### config.mk
export PLATFORM = asap7
export DESIGN_NAME = alu_core
export DESIGN_NICKNAME = d
export VERILOG_FILES = /design/src/rtl/alu_pkg.sv /design/src/rtl/alu_adder.sv /design/src/rtl/alu_core.sv
export SDC_FILE = /design/constraint.sdc
export NUM_CORES = 1
export LEC_CHECK = 0
export BUFFER_PORTS_ARGS = -buffer_cell BUFx2_ASAP7_75t_R
export CORE_MARGIN = 0.75
export CORE_UTILIZATION = 40
export CORNER = WC
export DETAILED_ROUTE_END_ITERATION = 8
export HOLD_SLACK_MARGIN = 15.0
export PLACE_DENSITY = 0.68
export SYNTH_ARGS = -nofsm -noshare
export SYNTH_HDL_FRONTEND = slang
export SYNTH_SLANG_ARGS = --single-unit
export TNS_END_PERCENT = 30
### constraint.sdc
# times in ps, capacitances in fF
create_clock -name alu_clk -period 800 [get_ports alu_clk]
set_clock_uncertainty 5 [all_clocks]
set_input_delay 80 -clock alu_clk [delete_from_list [all_inputs] [get_ports alu_clk]]
set_output_delay 80 -clock alu_clk [all_outputs]
set_load 3 [all_outputs]
### src/rtl/alu_pkg.sv
// Shared definitions for the ALU core: op encodings, FSM states and flag bit positions.
package alu_pkg;

    typedef enum logic [2:0] {
        OP_ADD = 3'b000,
        OP_ADC = 3'b001,
        OP_SUB = 3'b010,
        OP_SBB = 3'b011,
        OP_AND = 3'b100,
        OP_OR  = 3'b101,
        OP_XOR = 3'b110,
        OP_NOT = 3'b111
    } op_e;

    typedef enum logic [1:0] {
        ST_IDLE   = 2'd0,
        ST_SETTLE = 2'd1,
        ST_EXEC   = 2'd2,
        ST_DONE   = 2'd3
    } state_e;

    localparam int FLAG_N = 3;
    localparam int FLAG_V = 2;
    localparam int FLAG_C = 1;
    localparam int FLAG_Z = 0;

endpackage

### src/rtl/alu_adder.sv
// WIDTH-bit adder with carry-in, producing carry-out and signed overflow.
module alu_adder #(
    parameter int WIDTH = 8
) (
    input  logic [WIDTH-1:0] a,
    input  logic [WIDTH-1:0] b,
    input  logic             cin,
    output logic [WIDTH-1:0] sum,
    output logic             cout,
    output logic             ovf
);

    logic [WIDTH:0] full;

    always_comb begin
        full = {1'b0, a} + {1'b0, b} + {{WIDTH{1'b0}}, cin};
        sum  = full[WIDTH-1:0];
        cout = full[WIDTH];
        // Overflow: both operands share a sign that the sum does not.
        ovf  = (a[WIDTH-1] == b[WIDTH-1]) && (full[WIDTH-1] != a[WIDTH-1]);
    end

endmodule

### src/rtl/alu_core.sv
// Multi-cycle ALU: accepts an op, waits one settle cycle for the upstream LHS, then registers result and flags.
module alu_core
    import alu_pkg::*;
#(
    parameter int WIDTH = 8
) (
    input  logic             alu_clk,
    input  logic             reset,
    input  logic             start,
    input  logic [2:0]       op,
    input  logic [WIDTH-1:0] lhs_in,
    input  logic             lhs_carry,
    input  logic [WIDTH-1:0] rhs_in,
    output logic             busy,
    output logic             done,
    output logic [WIDTH-1:0] result,
    output logic [3:0]       flags
);

    state_e           state_q, state_d;
    op_e              op_q, op_d;
    logic [WIDTH-1:0] rhs_q, rhs_d;
    logic [WIDTH-1:0] result_q, result_d;
    logic [3:0]       flags_q, flags_d;

    logic [WIDTH-1:0] add_b, add_sum, res_calc;
    logic             add_cin, add_cout, add_ovf;
    logic [3:0]       flags_calc;
    logic             accept;

    // Subtraction is lhs + ~rhs + carry-in, so C=1 means no borrow.
    always_comb begin
        add_b   = rhs_q;
        add_cin = 1'b0;
        case (op_q)
            OP_ADC: add_cin = lhs_carry;
            OP_SUB: begin add_b = ~rhs_q; add_cin = 1'b1;      end
            OP_SBB: begin add_b = ~rhs_q; add_cin = lhs_carry; end
            default: ;
        endcase
    end

    alu_adder #(.WIDTH(WIDTH)) u_adder (
        .a    (lhs_in),
        .b    (add_b),
        .cin  (add_cin),
        .sum  (add_sum),
        .cout (add_cout),
        .ovf  (add_ovf)
    );

    always_comb begin
        res_calc           = add_sum;
        flags_calc         = '0;
        flags_calc[FLAG_C] = add_cout;
        flags_calc[FLAG_V] = add_ovf;
        case (op_q)
            OP_AND: res_calc = lhs_in & rhs_q;
            OP_OR:  res_calc = lhs_in | rhs_q;
            OP_XOR: res_calc = lhs_in ^ rhs_q;
            OP_NOT: res_calc = ~lhs_in;
            default: ;
        endcase
        if (op_q[2]) begin
            flags_calc[FLAG_C] = 1'b0;
            flags_calc[FLAG_V] = 1'b0;
        end
        flags_calc[FLAG_N] = res_calc[WIDTH-1];
        flags_calc[FLAG_Z] = (res_calc == '0);
    end

    always_ff @(posedge alu_clk or posedge reset) begin
        if (reset) begin
            state_q  <= ST_IDLE;
            op_q     <= OP_ADD;
            rhs_q    <= '0;
            result_q <= '0;
            flags_q  <= '0;
        end else begin
            state_q  <= state_d;
            op_q     <= op_d;
            rhs_q    <= rhs_d;
            result_q <= result_d;
            flags_q  <= flags_d;
        end
    end

    assign accept = start && ((state_q == ST_IDLE) || (state_q == ST_DONE));

    always_comb begin
        state_d = state_q;
        case (state_q)
            ST_IDLE, ST_DONE: state_d = accept ? ST_SETTLE : ST_IDLE;
            ST_SETTLE:        state_d = ST_EXEC;
            ST_EXEC:          state_d = ST_DONE;
            default:          state_d = ST_IDLE;
        endcase
    end

    // Operand latches move only on accept; result/flags only on the EXEC edge.
    always_comb begin
        op_d     = op_q;
        rhs_d    = rhs_q;
        result_d = result_q;
        flags_d  = flags_q;
        if (accept) begin
            op_d  = op_e'(op);
            rhs_d = rhs_in;
        end
        if (state_q == ST_EXEC) begin
            result_d = res_calc;
            flags_d  = flags_calc;
        end
    end

    always_comb begin
        busy   = (state_q == ST_SETTLE) || (state_q == ST_EXEC);
        done   = (state_q == ST_DONE);
        result = result_q;
        flags  = flags_q;
    end

endmodule

### asap7_excerpts/config.mk
# From asap7/config.mk (excerpt)
# The design's config.mk overrides what is set with ?=.
export DONT_USE_CELLS          = *x1p*_ASAP7* *xp*_ASAP7*
export DONT_USE_CELLS          += SDF* ICG*
export IO_PLACER_H             ?= M4
export IO_PLACER_V             ?= M5
export PLACE_DENSITY ?= 0.60
export MIN_ROUTING_LAYER       ?= M2
export MIN_CLK_ROUTING_LAYER   ?= M4
export MAX_ROUTING_LAYER       ?= M7
### asap7_excerpts/tech.lef
# From asap7/lef/asap7_tech_1x_201209.lef (excerpt)
LAYER M2
  TYPE ROUTING ;
  DIRECTION HORIZONTAL ;
  WIDTH 0.018 ;
  PITCH 0.045 0.036 ;
END M2
LAYER M3
  TYPE ROUTING ;
  DIRECTION VERTICAL ;
  PITCH 0.036 ;
  WIDTH 0.018 ;
END M3
LAYER M4
  TYPE ROUTING ;
  DIRECTION HORIZONTAL ;
  PITCH 0.048 ;
  WIDTH 0.024 ;
END M4
LAYER M5
  TYPE ROUTING ;
  DIRECTION VERTICAL ;
  PITCH 0.048 ;
  WIDTH 0.024 ;
END M5
LAYER M6
  TYPE ROUTING ;
  DIRECTION HORIZONTAL ;
  PITCH 0.064 ;
  WIDTH 0.032 ;
END M6
LAYER M7
  TYPE ROUTING ;
  DIRECTION VERTICAL ;
  PITCH 0.064 ;
  WIDTH 0.032 ;
  TYPE ROUTING ;
  DIRECTION VERTICAL ;
END M7
# From asap7/lef/asap7sc7p5t_28_R_1x_220121a.lef (excerpt)
SITE asap7sc7p5t
  CLASS CORE ;
  SIZE 0.054 BY 0.270 ;
END asap7sc7p5t
### asap7_excerpts/setRC.tcl
# From asap7/setRC.tcl (excerpt)
# kohm/um and fF/um, for estimates until the routed wires are extracted.
set_layer_rc -layer M2 -resistance 4.62311E-02 -capacitance 1.84542E-01
set_layer_rc -layer M3 -resistance 3.63251E-02 -capacitance 1.53955E-01
set_layer_rc -layer M4 -resistance 2.03083E-02 -capacitance 1.89434E-01
set_layer_rc -layer M5 -resistance 1.93005E-02 -capacitance 1.71593E-01
set_layer_rc -layer M6 -resistance 1.18619E-02 -capacitance 1.76146E-01
set_layer_rc -layer M7 -resistance 1.25311E-02 -capacitance 1.47030E-01
set_wire_rc -signal -resistance 3.23151E-02 -capacitance 1.73323E-01
set_wire_rc -clock -resistance 5.13971E-02 -capacitance 1.44549E-01
### asap7_excerpts/cells.lib
/* Parts of the Liberty data used for synthesis and timing (excerpt, values as in the source).
   Cells: for some kinds of gate, the type with the most instances after synthesis (run 1). Some
   cells of the worst setup path after synthesis (run 1) are included. Delay tables are given for
   some arcs of that path, cut to the rows and columns near its slews and loads. Where several
   tables fit an arc's edges, the slowest sets its delay; tables that set no delay on this path are
   left out. Further tables are examples, with their first few index points only. All files have the
   units and conditions of the first. Other cells, attributes and tables are omitted. */
/* asap7/lib/NLDM/asap7sc7p5t_AO_RVT_SS_nldm_211120.lib.gz */
library (asap7sc7p5t_AO_RVT_SS_nldm_211120) {
  delay_model : table_lookup;
  capacitive_load_unit (1,ff);
  leakage_power_unit : "1pW";
  time_unit : "1ps";
  voltage_unit : "1V";
  nom_temperature : 100;
  nom_voltage : 0.63;
  operating_conditions (PVT_0P63V_100C) {
    process : 1;
    temperature : 100;
    voltage : 0.63;
  }
  lu_table_template (delay_template_7x7_x1) {
    variable_1 : input_net_transition;
    variable_2 : total_output_net_capacitance;
  }
  cell (AO21x1_ASAP7_75t_R) {
    area : 0.08748;
    leakage_power () {
      value : 1595.57;
    }
    pin (Y) {
      direction : output;
      function : "(A1 * A2) + (B)";
    }
    pin (A1) {
      direction : input;
      capacitance : 0.514506;
      rise_capacitance : 0.514506;
      fall_capacitance : 0.50706;
    }
    pin (A2) {
      direction : input;
      capacitance : 0.528252;
      rise_capacitance : 0.528014;
      fall_capacitance : 0.528252;
    }
    pin (B) {
      direction : input;
      capacitance : 0.529141;
      rise_capacitance : 0.525341;
      fall_capacitance : 0.529141;
    }
  }
  cell (AO32x1_ASAP7_75t_R) {
    area : 0.11664;
    pin (Y) {
      direction : output;
      function : "(A1 * A2 * A3) + (B1 * B2)";
      timing () {
        related_pin : "A3";
        timing_sense : positive_unate;
        timing_type : combinational;
        when : "(A1 * A2 * B1 * !B2)";
        cell_rise (delay_template_7x7_x1) {
          index_1 ("20, 40");
          index_2 ("0.72, 1.44");
          values ( \
            "36.7287, 42.633", \
            "40.5242, 46.4387" \
          );
        }
      }
    }
    pin (A1) {
      direction : input;
      capacitance : 0.466978;
      rise_capacitance : 0.464106;
      fall_capacitance : 0.466978;
    }
    pin (A2) {
      direction : input;
      capacitance : 0.382854;
      rise_capacitance : 0.382854;
      fall_capacitance : 0.380172;
    }
    pin (A3) {
      direction : input;
      capacitance : 0.431154;
      rise_capacitance : 0.431154;
      fall_capacitance : 0.427334;
    }
    pin (B1) {
      direction : input;
      capacitance : 0.415392;
      rise_capacitance : 0.415392;
      fall_capacitance : 0.415157;
    }
    pin (B2) {
      direction : input;
      capacitance : 0.373094;
      rise_capacitance : 0.373094;
      fall_capacitance : 0.368904;
    }
  }
}
/* asap7/lib/NLDM/asap7sc7p5t_INVBUF_RVT_SS_nldm_220122.lib.gz */
library (asap7sc7p5t_INVBUF_RVT_SS_nldm_211120) {
  lu_table_template (delay_template_7x7_x1) {
    variable_1 : input_net_transition;
    variable_2 : total_output_net_capacitance;
  }
  cell (BUFx3_ASAP7_75t_R) {
    area : 0.08748;
    pin (Y) {
      direction : output;
      function : "A";
      timing () {
        related_pin : "A";
        timing_sense : positive_unate;
        timing_type : combinational;
        cell_rise (delay_template_7x7_x1) {
          index_1 ("20, 40");
          index_2 ("1.44, 2.88, 5.76");
          values ( \
            "27.1431, 30.8771, 37.5719", \
            "33.8486, 37.6256, 44.2903" \
          );
        }
      }
    }
    pin (A) {
      direction : input;
      capacitance : 0.587707;
      rise_capacitance : 0.587656;
      fall_capacitance : 0.587707;
    }
  }
  cell (INVx1_ASAP7_75t_R) {
    area : 0.04374;
    leakage_power () {
      value : 707.158;
    }
    pin (Y) {
      direction : output;
      function : "!A";
    }
    pin (A) {
      direction : input;
      capacitance : 0.578766;
      rise_capacitance : 0.578766;
      fall_capacitance : 0.578112;
    }
  }
}
/* asap7/lib/NLDM/asap7sc7p5t_OA_RVT_SS_nldm_211120.lib.gz */
library (asap7sc7p5t_OA_RVT_SS_nldm_211120) {
  power_lut_template (power_template_7x7_x1) {
    variable_1 : input_transition_time;
    variable_2 : total_output_net_capacitance;
  }
  cell (OA21x2_ASAP7_75t_R) {
    area : 0.10206;
    leakage_power () {
      value : 2495.68;
    }
    pin (Y) {
      direction : output;
      function : "(A1 * B) + (A2 * B)";
      internal_power () {
        related_pin : "B";
        when : "(!A1 * A2)";
        rise_power (power_template_7x7_x1) {
          index_1 ("5, 10, 20");
          index_2 ("1.44, 2.88, 5.76");
          values ( \
            "0.137654, 0.143701, 0.149335", \
            "0.135728, 0.141562, 0.147293", \
            "0.132475, 0.137758, 0.143481" \
          );
        }
      }
    }
    pin (A1) {
      direction : input;
      capacitance : 0.513005;
      rise_capacitance : 0.508331;
      fall_capacitance : 0.513005;
    }
    pin (A2) {
      direction : input;
      capacitance : 0.542924;
      rise_capacitance : 0.542924;
      fall_capacitance : 0.542145;
    }
    pin (B) {
      direction : input;
      capacitance : 0.531608;
      rise_capacitance : 0.531608;
      fall_capacitance : 0.525547;
    }
  }
}
/* asap7/lib/NLDM/asap7sc7p5t_SIMPLE_RVT_SS_nldm_211120.lib.gz */
library (asap7sc7p5t_SIMPLE_RVT_SS_nldm_211120) {
  lu_table_template (delay_template_7x7_x1) {
    variable_1 : input_net_transition;
    variable_2 : total_output_net_capacitance;
  }
  cell (FAx1_ASAP7_75t_R) {
    area : 0.20412;
    pin (CON) {
      direction : output;
      function : "(!A * !B) + (!A * !CI) + (!B * !CI)";
      timing () {
        related_pin : "CI";
        timing_sense : negative_unate;
        timing_type : combinational;
        when : "(!A * B)";
        cell_rise (delay_template_7x7_x1) {
          index_1 ("20, 40");
          index_2 ("0.72, 1.44, 2.88, 5.76");
          values ( \
            "32.0129, 41.5366, 60.1928, 97.097", \
            "38.159, 47.5405, 66.3862, 103.154" \
          );
        }
      }
    }
    pin (SN) {
      direction : output;
      function : "(A * B * !CI) + (A * !B * CI) + (!A * B * CI) + (!A * !B * !CI)";
    }
    pin (A) {
      direction : input;
      capacitance : 1.68142;
      rise_capacitance : 1.68142;
      fall_capacitance : 1.67812;
    }
    pin (B) {
      direction : input;
      capacitance : 1.83977;
      rise_capacitance : 1.83875;
      fall_capacitance : 1.83977;
    }
    pin (CI) {
      direction : input;
      capacitance : 1.3961;
      rise_capacitance : 1.3915;
      fall_capacitance : 1.3961;
    }
  }
  cell (NAND2x1_ASAP7_75t_R) {
    area : 0.08748;
    pin (Y) {
      direction : output;
      function : "(!A) + (!B)";
      timing () {
        related_pin : "B";
        timing_sense : negative_unate;
        timing_type : combinational;
        cell_fall (delay_template_7x7_x1) {
          index_1 ("40, 80, 160");
          index_2 ("0.72, 1.44");
          values ( \
            "17.6222, 22.6604", \
            "22.5577, 29.4689", \
            "28.3729, 38.0318" \
          );
        }
      }
    }
    pin (A) {
      direction : input;
      capacitance : 0.924899;
      rise_capacitance : 0.924899;
      fall_capacitance : 0.89242;
    }
    pin (B) {
      direction : input;
      capacitance : 0.924444;
      rise_capacitance : 0.924352;
      fall_capacitance : 0.924444;
    }
  }
}
# Yosys cells after proc, flatten, opt, wreduce, memory -nomap -nowiden
# Index checks and enable logic that the tools add are counted.
# word_totals
register_bits	25
in_bits	23
output_inout_bits	14
wordCells	39
# op_classes
add_sub_neg	2
eq_ne	12
muxes	6
bitwise_logic	5
n_reduce_logical	9
# op_table
operator	n
$pmux W8 S4	1
$not A8 Y8	2
$eq A3 B3 Y1 const B	4
$add A8 B8 Y9	1
$add A9 B1 Y9	1
$and A8 B8 Y8	1
$logic_not A8 Y1	1
$mux W8	1
$or A8 B8 Y8	1
$xor A8 B8 Y8	1
$eq A3 B2 Y1 const B	2
$pmux W2 S3	1
$reduce_or A2 Y1	3
$eq A2 B2 Y1 const B	2
$eq A3 B1 Y1 const B	1
$eq A2 B1 Y1 const B	1
$logic_and A1 B1 Y1	2
$logic_not A2 Y1	1
$logic_or A1 B1 Y1	2
$mux W2	1
$pmux W1 S2	1
$eq A1 B1 Y1	1
$mux W1	1
$ne A1 B1 Y1	1

# Longest topological paths before layout
# Gate-level depths: netlist (run 1).
# logic_depth
depth_word	8
ltp_mapped	17
depth_no_buf	13

# Modules after synthesis
# From an unflattened synthesis (run 1), not the netlist that was laid out.
# unflattened
hier_cells	220
area_unflattened_um2	28.854
# modules_own_cells
mod	instances	cells_per_inst	area_each_um2	seq_area_each_um2
alu_core	1	172	23.138	9.098
alu_adder	1	48	5.715	0.000

# Least setup slack after synthesis (run 1)
# OpenSTA, ideal clock, no wires.
# synth_timing
kind	register to register
startpoint	register op_q[1]
endpoint	register flags_q[0] (netlist: flags[0])
setup_time_ps	33.0
arrival_ps	770.8
t_required_ps	762.0
slack_ps	-8.7
stages_incl_launch_ff	18
n_path_buf	4
synth_period_minus_slack_ps	808.7
cell_sequence	DFFASRHQNx1 -> BUFx3 -> INVx2 -> BUFx2 -> BUFx2 -> NAND2x1 -> AO21x1 -> FAx1 -> FAx1 -> INVx1 -> AND3x1 -> AO31x2 -> OA21x2 -> AO32x1 -> AO221x1 -> AND5x1 -> AO32x1 -> BUFx3
# synth_via
elab_chain_len	7
elab_cells_between_ends	15
classes_between	add/sub: 2; eq/ne: 7; mux: 3; reduce/logical: 3
# synth_lines
item	line_no	text
from (decl)	alu_core.sv:21	op_e op_q, op_d;
from (signal assigned)	alu_core.sv:81	op_q <= op_d;
$eq A3 B2 Y1	alu_core.sv:35	case (op_q)
$reduce_or A2 Y1 (no source line)	-	
$mux W8	-	
$add A8 B8 Y9	alu_adder.sv:16	full = {1'b0, a} + {1'b0, b} + {{WIDTH{1'b0}}, cin};
$add A9 B1 Y9	alu_adder.sv:16	
$pmux W8 S4 (*)	alu_core.sv:57	case (op_q)
$logic_not A8 Y1 (*)	alu_core.sv:69	flags_calc[FLAG_Z] = (res_calc == '0);
to (signal assigned)	alu_core.sv:84	flags_q <= flags_d;
to (decl)	alu_core.sv:24	logic [3:0] flags_q, flags_d;
# Every way passes the cells marked *; elsewhere a longest branch is shown, timed or not.
# A chain may end at the register's enable or synchronous reset.

# Worst setup path after layout (run 1)
# Ends and elaborated chain as after synthesis.

# Use of the excerpt's cells after synthesis (run 1)
# synth_cells_by_type
lib_cell	n	total_area_um2
OA21x2	37	3.776
AO21x1	32	2.799
INVx1	31	1.356
NAND2x1	22	1.925
AO32x1	7	0.816
FAx1	2	0.408
BUFx3	2	0.175
types not in the excerpt (30)	195	27.644
total	328	38.899

# Slew, load and delay along the worst setup path after synthesis (run 1)
# OpenSTA, ideal clock, no wires.
# synth_launch
kind	register to register
launch_clk_at_ps	0.0
# synth_arcs
lib_cell	pins	edge_in_out	input_slew_ps	fanout	load_cap_fF	cell_delay_ps
DFFASRHQNx1	CLK -> QN	rise -> fall	0.0	1	0.59	76.8
BUFx3	A -> Y	fall -> fall	33.2	9	5.14	42.5
INVx2	A -> Y	fall -> rise	24.7	9	4.39	25.9
BUFx2	A -> Y	rise -> rise	36.0	10	5.54	49.6
BUFx2	A -> Y	rise -> rise	45.0	10	5.09	50.7
NAND2x1	B -> Y	rise -> fall	42.1	1	0.51	16.4
AO21x1	A1 -> Y	fall -> fall	17.7	1	1.40	37.6
FAx1	CI -> CON	fall -> rise	21.9	4	2.87	60.7
FAx1	CI -> CON	rise -> fall	111.6	3	1.84	61.8
INVx1	A -> Y	fall -> rise	72.6	2	1.04	29.4
AND3x1	C -> Y	rise -> rise	35.4	1	0.86	41.5
AO31x2	B -> Y	rise -> rise	22.8	5	3.02	45.3
OA21x2	A2 -> Y	rise -> rise	30.9	2	0.89	35.7
AO32x1	B2 -> Y	rise -> rise	17.3	1	0.40	33.2
AO221x1	A2 -> Y	rise -> rise	17.3	2	0.94	42.5
AND5x1	D -> Y	rise -> rise	24.9	1	0.43	60.3
AO32x1	A3 -> Y	rise -> rise	21.5	1	0.59	35.9
BUFx3	A -> Y	rise -> rise	20.9	1	0.53	25.1
# synth_capture
arrival_ps	770.8
t_required_ps	762.0
slack_ps	-8.7

==> flow_metrics.env, run 1 <==
export IMPL_wl_um=828
export IMPL_grt_start_max_net_pins=33
export IMPL_finalSetupViolations=0
export IMPL_post_cts_resized=0
export IMPL_root_buffer="BUFx2"
export IMPL_drv_slew=0
export IMPL_netlist_instances=328
export IMPL_top_level_ports=37
export IMPL_yosysSeqAreaShare_pct=23.4
export IMPL_synth_top_area_share_pct=23.4
export IMPL_drt_m2_wl_um=315
export IMPL_setup_ws_ps=45.4
export IMPL_status="finished clean"
export IMPL_fin_crit_ps=755
export IMPL_fin_util_pct=45.3
export IMPL_insertion_delay_ps=72
export IMPL_max_slew_margin_rel_pct=41.1
export IMPL_endpoint_kind="flop"
export IMPL_seq_area_um2=9.10
export IMPL_dieWidth_um=11.4
export IMPL_highest_layer="M5"
export IMPL_core_um2=95.5
export IMPL_initial_core_util_pct=40.7
export IMPL_io_buffers=36
export IMPL_yosys_warnings=1
export IMPL_dpl_hpwl_um=629
export IMPL_rows=36
export IMPL_gr_total_overflow=0
export IMPL_cp_data_arrival_time_ps=796
export IMPL_tightest_slew_ps=188
export IMPL_route_detailed_drc=0
export IMPL_antenna_left=0
export IMPL_holdBufCountCts=0
export IMPL_syn_avg_cell_area_um2=0.119
export IMPL_mostFrequentLayoutCell="BUFx2"
export IMPL_critPathRequiredTime_ps=841
export IMPL_fin_cells=443
export IMPL_drv_cap=0
export IMPL_hp_class="in2reg"
export IMPL_vias=3133
export IMPL_cts_buffer_depth=2
export IMPL_track_usage_pct=8.07
export IMPL_synth_area_top_cells="DFFASRHQNx1 (23%), OA21x2 (9.7%), AO21x1 (7.2%)"
export IMPL_fin_crit_sh_pct=94.3
export IMPL_cts_sinks=24
export IMPL_cts_setup_buffers=0
export IMPL_crit_slowest_cell="DFFASRHQNx1"
export IMPL_tritoncts="built"
export IMPL_place_inst=440
export IMPL_worstSetupPathType="reg2reg"
export IMPL_wl_per_cell_um=1.87
export IMPL_cp_cell_sequence="INVx2, AND2x2, XNOR2x2, FAx1, FAx1, INVx1, AND3x1, AO31x2, OA21x2, AO32x1, AO221x1, AND5x1, AO32x1"
export IMPL_multi_input_area_um2=26.1
export IMPL_die_h_um=11.4
export IMPL_pre_cts_slack_ps=58.2
export IMPL_tns_ps=0
export IMPL_avgViaCountPerCell=7.07
export IMPL_nets=398
export IMPL_worstPathMaxFanout=7
export IMPL_areaGrowthSynthToFinish_pct=11.2
export IMPL_power_density_nw_per_um2=8020
export IMPL_async_reset_ff_share_pct=100
export IMPL_fillCellCount=517
export IMPL_drive_gt1_share_pct=39.6
export IMPL_die_area_um2=129
export IMPL_synth_largest_area_cell="DFFASRHQNx1"
export IMPL_synth_cell_types=37
export IMPL_crit_path_start_kind="flop"
export IMPL_hold_viol=0
export IMPL_grt_pass1_vias=2828
export IMPL_drt_iter0_markers=85
export IMPL_cts_made_buffers=3
export IMPL_first_pass_iters=4
export IMPL_grt_pass1_wl_mm=1.34
export IMPL_synth_main_ff_cell="DFFASRHQNx1"
export IMPL_most_common_layout_cells="BUFx2 (46), OA21x2 (37), AO21x1 (32)"
export IMPL_htreeDepth=1
export IMPL_irDropWorstVdd_mv=2.05
export IMPL_p_total_uw=347
export IMPL_dr_wl_m3_um=411
export IMPL_wl_m4_um=83
export IMPL_gp_congestion=0.595
export IMPL_syn_area_um2=38.9
export IMPL_clk_pin_slew_ps=62
export IMPL_clock_fmax_mhz=1330
export IMPL_cp_slowest_stage_delay_ps=111
export IMPL_antennaDiodeCount=0
export IMPL_leakage_uw=0.399
export IMPL_synth_seq_cells=24
export IMPL_rsz0062_at_grt="false"
-- flip-flops by register name (all words and copies together), names as in the netlist --
| register | flops |
|---|---|
| result | 8 |
| rhs_q | 8 |
| state_q | 2 |
| op_q | 3 |
| flags | 3 |
-- logic make-up (layout without fill, tap and decap cells) --
group           count (synthesis)  in the layout  share of synthesized area [%]
simple gates                  109            109                           25.9
fa+ha+maj                       6              6                           2.40
xor+xnor                       16             16                           6.63
flops                          24             24                           23.4
other cells                     1             24                          0.112
compound gates                112            112                           32.2
buf+inv                        60             80                           9.37
-- metal layers --
metal / GRT usage [%] / up-vias
M4: 1.76 / 20
M2: 19.4 / 1697
M3: 16.5 / 201
M7: 0 / -
M5: 1.43 / 0
M1: - / 1215
M6: 0 / 0
-- worst max-delay path, delay by kind of cell, from the launching register on --
kind / cells / cell delay, ps
XOR/XNOR: 1 / 64
buffers and inverters: 2 / 57
adder cells (fa/ha/maj): 2 / 134
AND/OR/NAND/NOR: 3 / 157
flip-flops: 1 / 111
AO/OA/AOI/OAI: 5 / 200
-- metrics by stage --
stage	instance area [µm²]	hold WS (ps)
final	43.2	24.4
after global routing	43.2	19.4
after CTS	43.2	23.1
after detailed placement	43.0	80.6
after global placement	43.0	79.2
after floorplan	39.9	75.8
-- path summary, 6_finish.rpt --
path,start,endpoint,slack [ps],cells past startpoint
max,op_q[1],flags[0],45,13
min,rhs_in[7],rhs_q[7],24,2
max reg2reg,op_q[1],flags[0],45,13
min reg2reg,result[0],result[0],78,1
max in group asynchronous,reset,result[4],695,3
min in group asynchronous,reset,op_q[0],51,3
-- area by class of cell --
class / count / area share, %
flip-flops and latches: 24 / 21.0
tie cells: 24 / 2.43
clock buffers: 3 / 0.506
inverters: 34 / 3.54
repair buffers: 43 / 7.25
well taps: 72 / 4.86
multi-input cells: 243 / 60.4
-- where the power goes --
| group | switching, µW | leakage, µW | internal, µW |
|---|---|---|---|
| sequential | 16.2 | 0.0608 | 49.0 |
| combinational | 136 | 0.335 | 134 |
| clock | 8.04 | 0.00283 | 3.05 |
-- synth_stat cells (2+ instances only) --
library cell / instances
AO21x1: 32
AO221x1: 4
AND2x2: 13
AOI221x1: 2
OR2x2: 8
MAJx2: 4
DFFASRHQNx1: 24
FAx1: 2
AO31x2: 3
BUFx6f: 2
OA211x2: 14
XNOR2x2: 10
INVx1: 31
OA21x2: 37
AOI21x1: 7
NOR2x1: 12
AND3x1: 21
OR3x1: 17
XOR2x2: 5
INVx2: 3
OR4x1: 7
BUFx2: 21
AND4x1: 3
AO32x1: 7
NAND2x1: 22
NAND3x1: 5
BUFx3: 2
No activity file was read; power rests on OpenSTA's default activity.
==> run 2, diff against run 1 <==
--- a/config.mk
+++ b/config.mk
@@ -5,12 +5,13 @@
 export SDC_FILE = /design/constraint.sdc
 export NUM_CORES = 1
 export LEC_CHECK = 0
-export BUFFER_PORTS_ARGS = -buffer_cell BUFx2_ASAP7_75t_R
+export BUFFER_PORTS_ARGS = -buffer_cell BUFx3_ASAP7_75t_R
 export CORE_MARGIN = 0.75
 export CORE_UTILIZATION = 40
 export CORNER = WC
 export DETAILED_ROUTE_END_ITERATION = 8
 export HOLD_SLACK_MARGIN = 15.0
+export MAX_ROUTING_LAYER = M5
 export PLACE_DENSITY = 0.68
 export SYNTH_ARGS = -nofsm -noshare
 export SYNTH_HDL_FRONTEND = slang
==> run 2 against run 1 <==
Against the previous run: non-clock buffer count rose by 11; power grew 2.0%; sequential power about the same; cell area up 3.5%; die area stayed put; fmax increased by 0.28%; global-route usage increased by 2.3 points; critical endpoint unchanged; largest cell class unchanged; highest routed layer unchanged.
==> flow_metrics.env, run 2 (synthesis gave the netlist of run 1 again) <==
export IMPL_status="finished clean"
export IMPL_crit_slowest_cell="DFFASRHQNx1"
export IMPL_cp_data_arrival_time_ps=795
export IMPL_io_buffers=36
export IMPL_setup_ws_ps=47.5
export IMPL_grt_pass1_wl_mm=1.32
export IMPL_mostFrequentLayoutCell="OA21x2"
export IMPL_cp_slowest_stage_delay_ps=112
export IMPL_top_level_ports=37
export IMPL_cp_cell_sequence="INVx2, AND2x2, XNOR2x2, FAx1, FAx1, INVx1, AND3x1, AO31x2, OA21x2, AO32x1, AO221x1, AND5x1, AO32x1"
export IMPL_power_switching_uw=160
export IMPL_worstSetupPathType="reg2reg"
export IMPL_grt_pass1_vias=2812
export IMPL_hold_viol=0
export IMPL_fillCellCount=504
export IMPL_clock_fmax_mhz=1330
export IMPL_fin_crit_ps=753
export IMPL_htreeDepth=1
export IMPL_tns_ps=0
export IMPL_first_pass_iters=4
export IMPL_dpl_hpwl_um=628
export IMPL_antenna_left=0
export IMPL_endpoint_kind="flop"
export IMPL_fin_cells=455
export IMPL_worstPathMaxFanout=7
export IMPL_pre_cts_slack_ps=60.1
export IMPL_avgViaCountPerCell=6.82
export IMPL_wl_um=824
export IMPL_cts_made_buffers=3
export IMPL_finalSetupViolations=0
export IMPL_antennaDiodeCount=0
export IMPL_cts_buffer_depth=2
export IMPL_nets=409
export IMPL_wl_per_cell_um=1.81
export IMPL_grt_start_max_net_pins=33
export IMPL_cts_sinks=24
export IMPL_die_area_um2=129
export IMPL_gr_total_overflow=0
export IMPL_insertion_delay_ps=74
export IMPL_dieWidth_um=11.4
export IMPL_p_comb_share_pct=77.4
export IMPL_fin_crit_sh_pct=94.1
export IMPL_critPathRequiredTime_ps=842
export IMPL_most_common_layout_cells="OA21x2 (37), BUFx3 (36), AO21x1 (32)"
export IMPL_tightest_slew_ps=188
export IMPL_drv_slew=0
export IMPL_leakage_uw=0.431
export IMPL_power_density_nw_per_um2=7910
export IMPL_core_um2=95.5
export IMPL_initial_core_util_pct=40.7
export IMPL_switching_share_pct=45.1
export IMPL_post_cts_resized=0
export IMPL_hp_class="in2reg"
export IMPL_drt_iter0_markers=87
export IMPL_pwr_share_clk_pct=4.1
export IMPL_rsz0062_at_grt="false"
export IMPL_root_buffer="BUFx2"
export IMPL_p_int_uw=194
export IMPL_rows=36
export IMPL_drv_cap=0
export IMPL_die_h_um=11.4
export IMPL_max_slew_margin_rel_pct=41.4
export IMPL_place_inst=441
export IMPL_gp_congestion=0.663
export IMPL_irDropWorstVdd_mv=2.03
export IMPL_route_detailed_drc=0
export IMPL_crit_path_start_kind="flop"
export IMPL_clk_pin_slew_ps=64
export IMPL_areaGrowthSynthToFinish_pct=15.0
export IMPL_vias=3104
export IMPL_power_frac_seq_pct=18.4
export IMPL_track_usage_pct=10.3
export IMPL_tritoncts="built"
export IMPL_drive_gt1_share_pct=41.5
## run 2: path summary, 6_finish.rpt
kind,from,slack (ps),cells after the start,end
setup reg to reg,op_q[1],47,13,flags[0]
hold reg to reg,result[0],77,1,result[0]
setup / recovery,op_q[1],47,13,flags[0]
max in group asynchronous,reset,697,3,flags[0]
min in group asynchronous,reset,49,3,rhs_q[1]
hold / removal,op[2],22,2,op_q[2]
## run 2: per-layer routing
layer  up-vias  track usage, %  routed length, µm  share of wire, %
M5           0            1.43                 16               1.9
M3         173            16.2                406                49
M4          18            1.69                 74               9.0
M1        1238               -                  -                 -
M7           -               -                  0                 0
M6           0               -                  0                 0
M2        1675            19.1                327                40
## run 2: final cells by class
cell class | count | area (µm²) | area share [%]
multi-input combinational | 243 | 26.1 | 58.4
inverter | 34 | 1.53 | 3.42
timing repair buffer | 54 | 4.46 | 9.97
clock buffer | 4 | 0.394 | 0.880
tie | 24 | 1.05 | 2.35
sequential | 24 | 9.10 | 20.3
tap | 72 | 2.10 | 4.69
## run 2: power groups by stage
stage               clock network (µW)  registers (µW)  logic, µW
floorplan                            0            58.9        249
global placement                     0            65.9        272
detailed placement                   0            66.2        273
CTS                               14.9            65.2        274
global route                      16.0            66.6        288
finish                            14.7            65.2        274
## run 2: repair_timing
item / 4_1_cts / 5_1_grt
hold buffers: 0 / 10
setup buffers: 0 / 0
hold endpoints to repair: 0 / 10
## run 2: per-stage QoR
step | instance area (µm²) | util [%] | total power (µW) | hold WS, ps
after global placement | 43.6 | 45.7 | 337 | 79.2
after global routing | 44.7 | 46.8 | 370 | 16.2
final | 44.7 | 46.8 | 354 | 22.1
after floorplan | 39.9 | - | 308 | 75.8
after detailed placement | 43.6 | 45.7 | 340 | 80.2
after CTS | 44.0 | 46.1 | 354 | 18.2
## run 2: critical path: cells and delay by family, from the launching register on
family                   cells  cell delay, ps
AO/OA/AOI/OAI                5             199
flip-flops                   1             112
buffers and inverters        2              55
adder cells (fa/ha/maj)      2             133
AND/OR/NAND/NOR              3             156
XOR/XNOR                     1              64
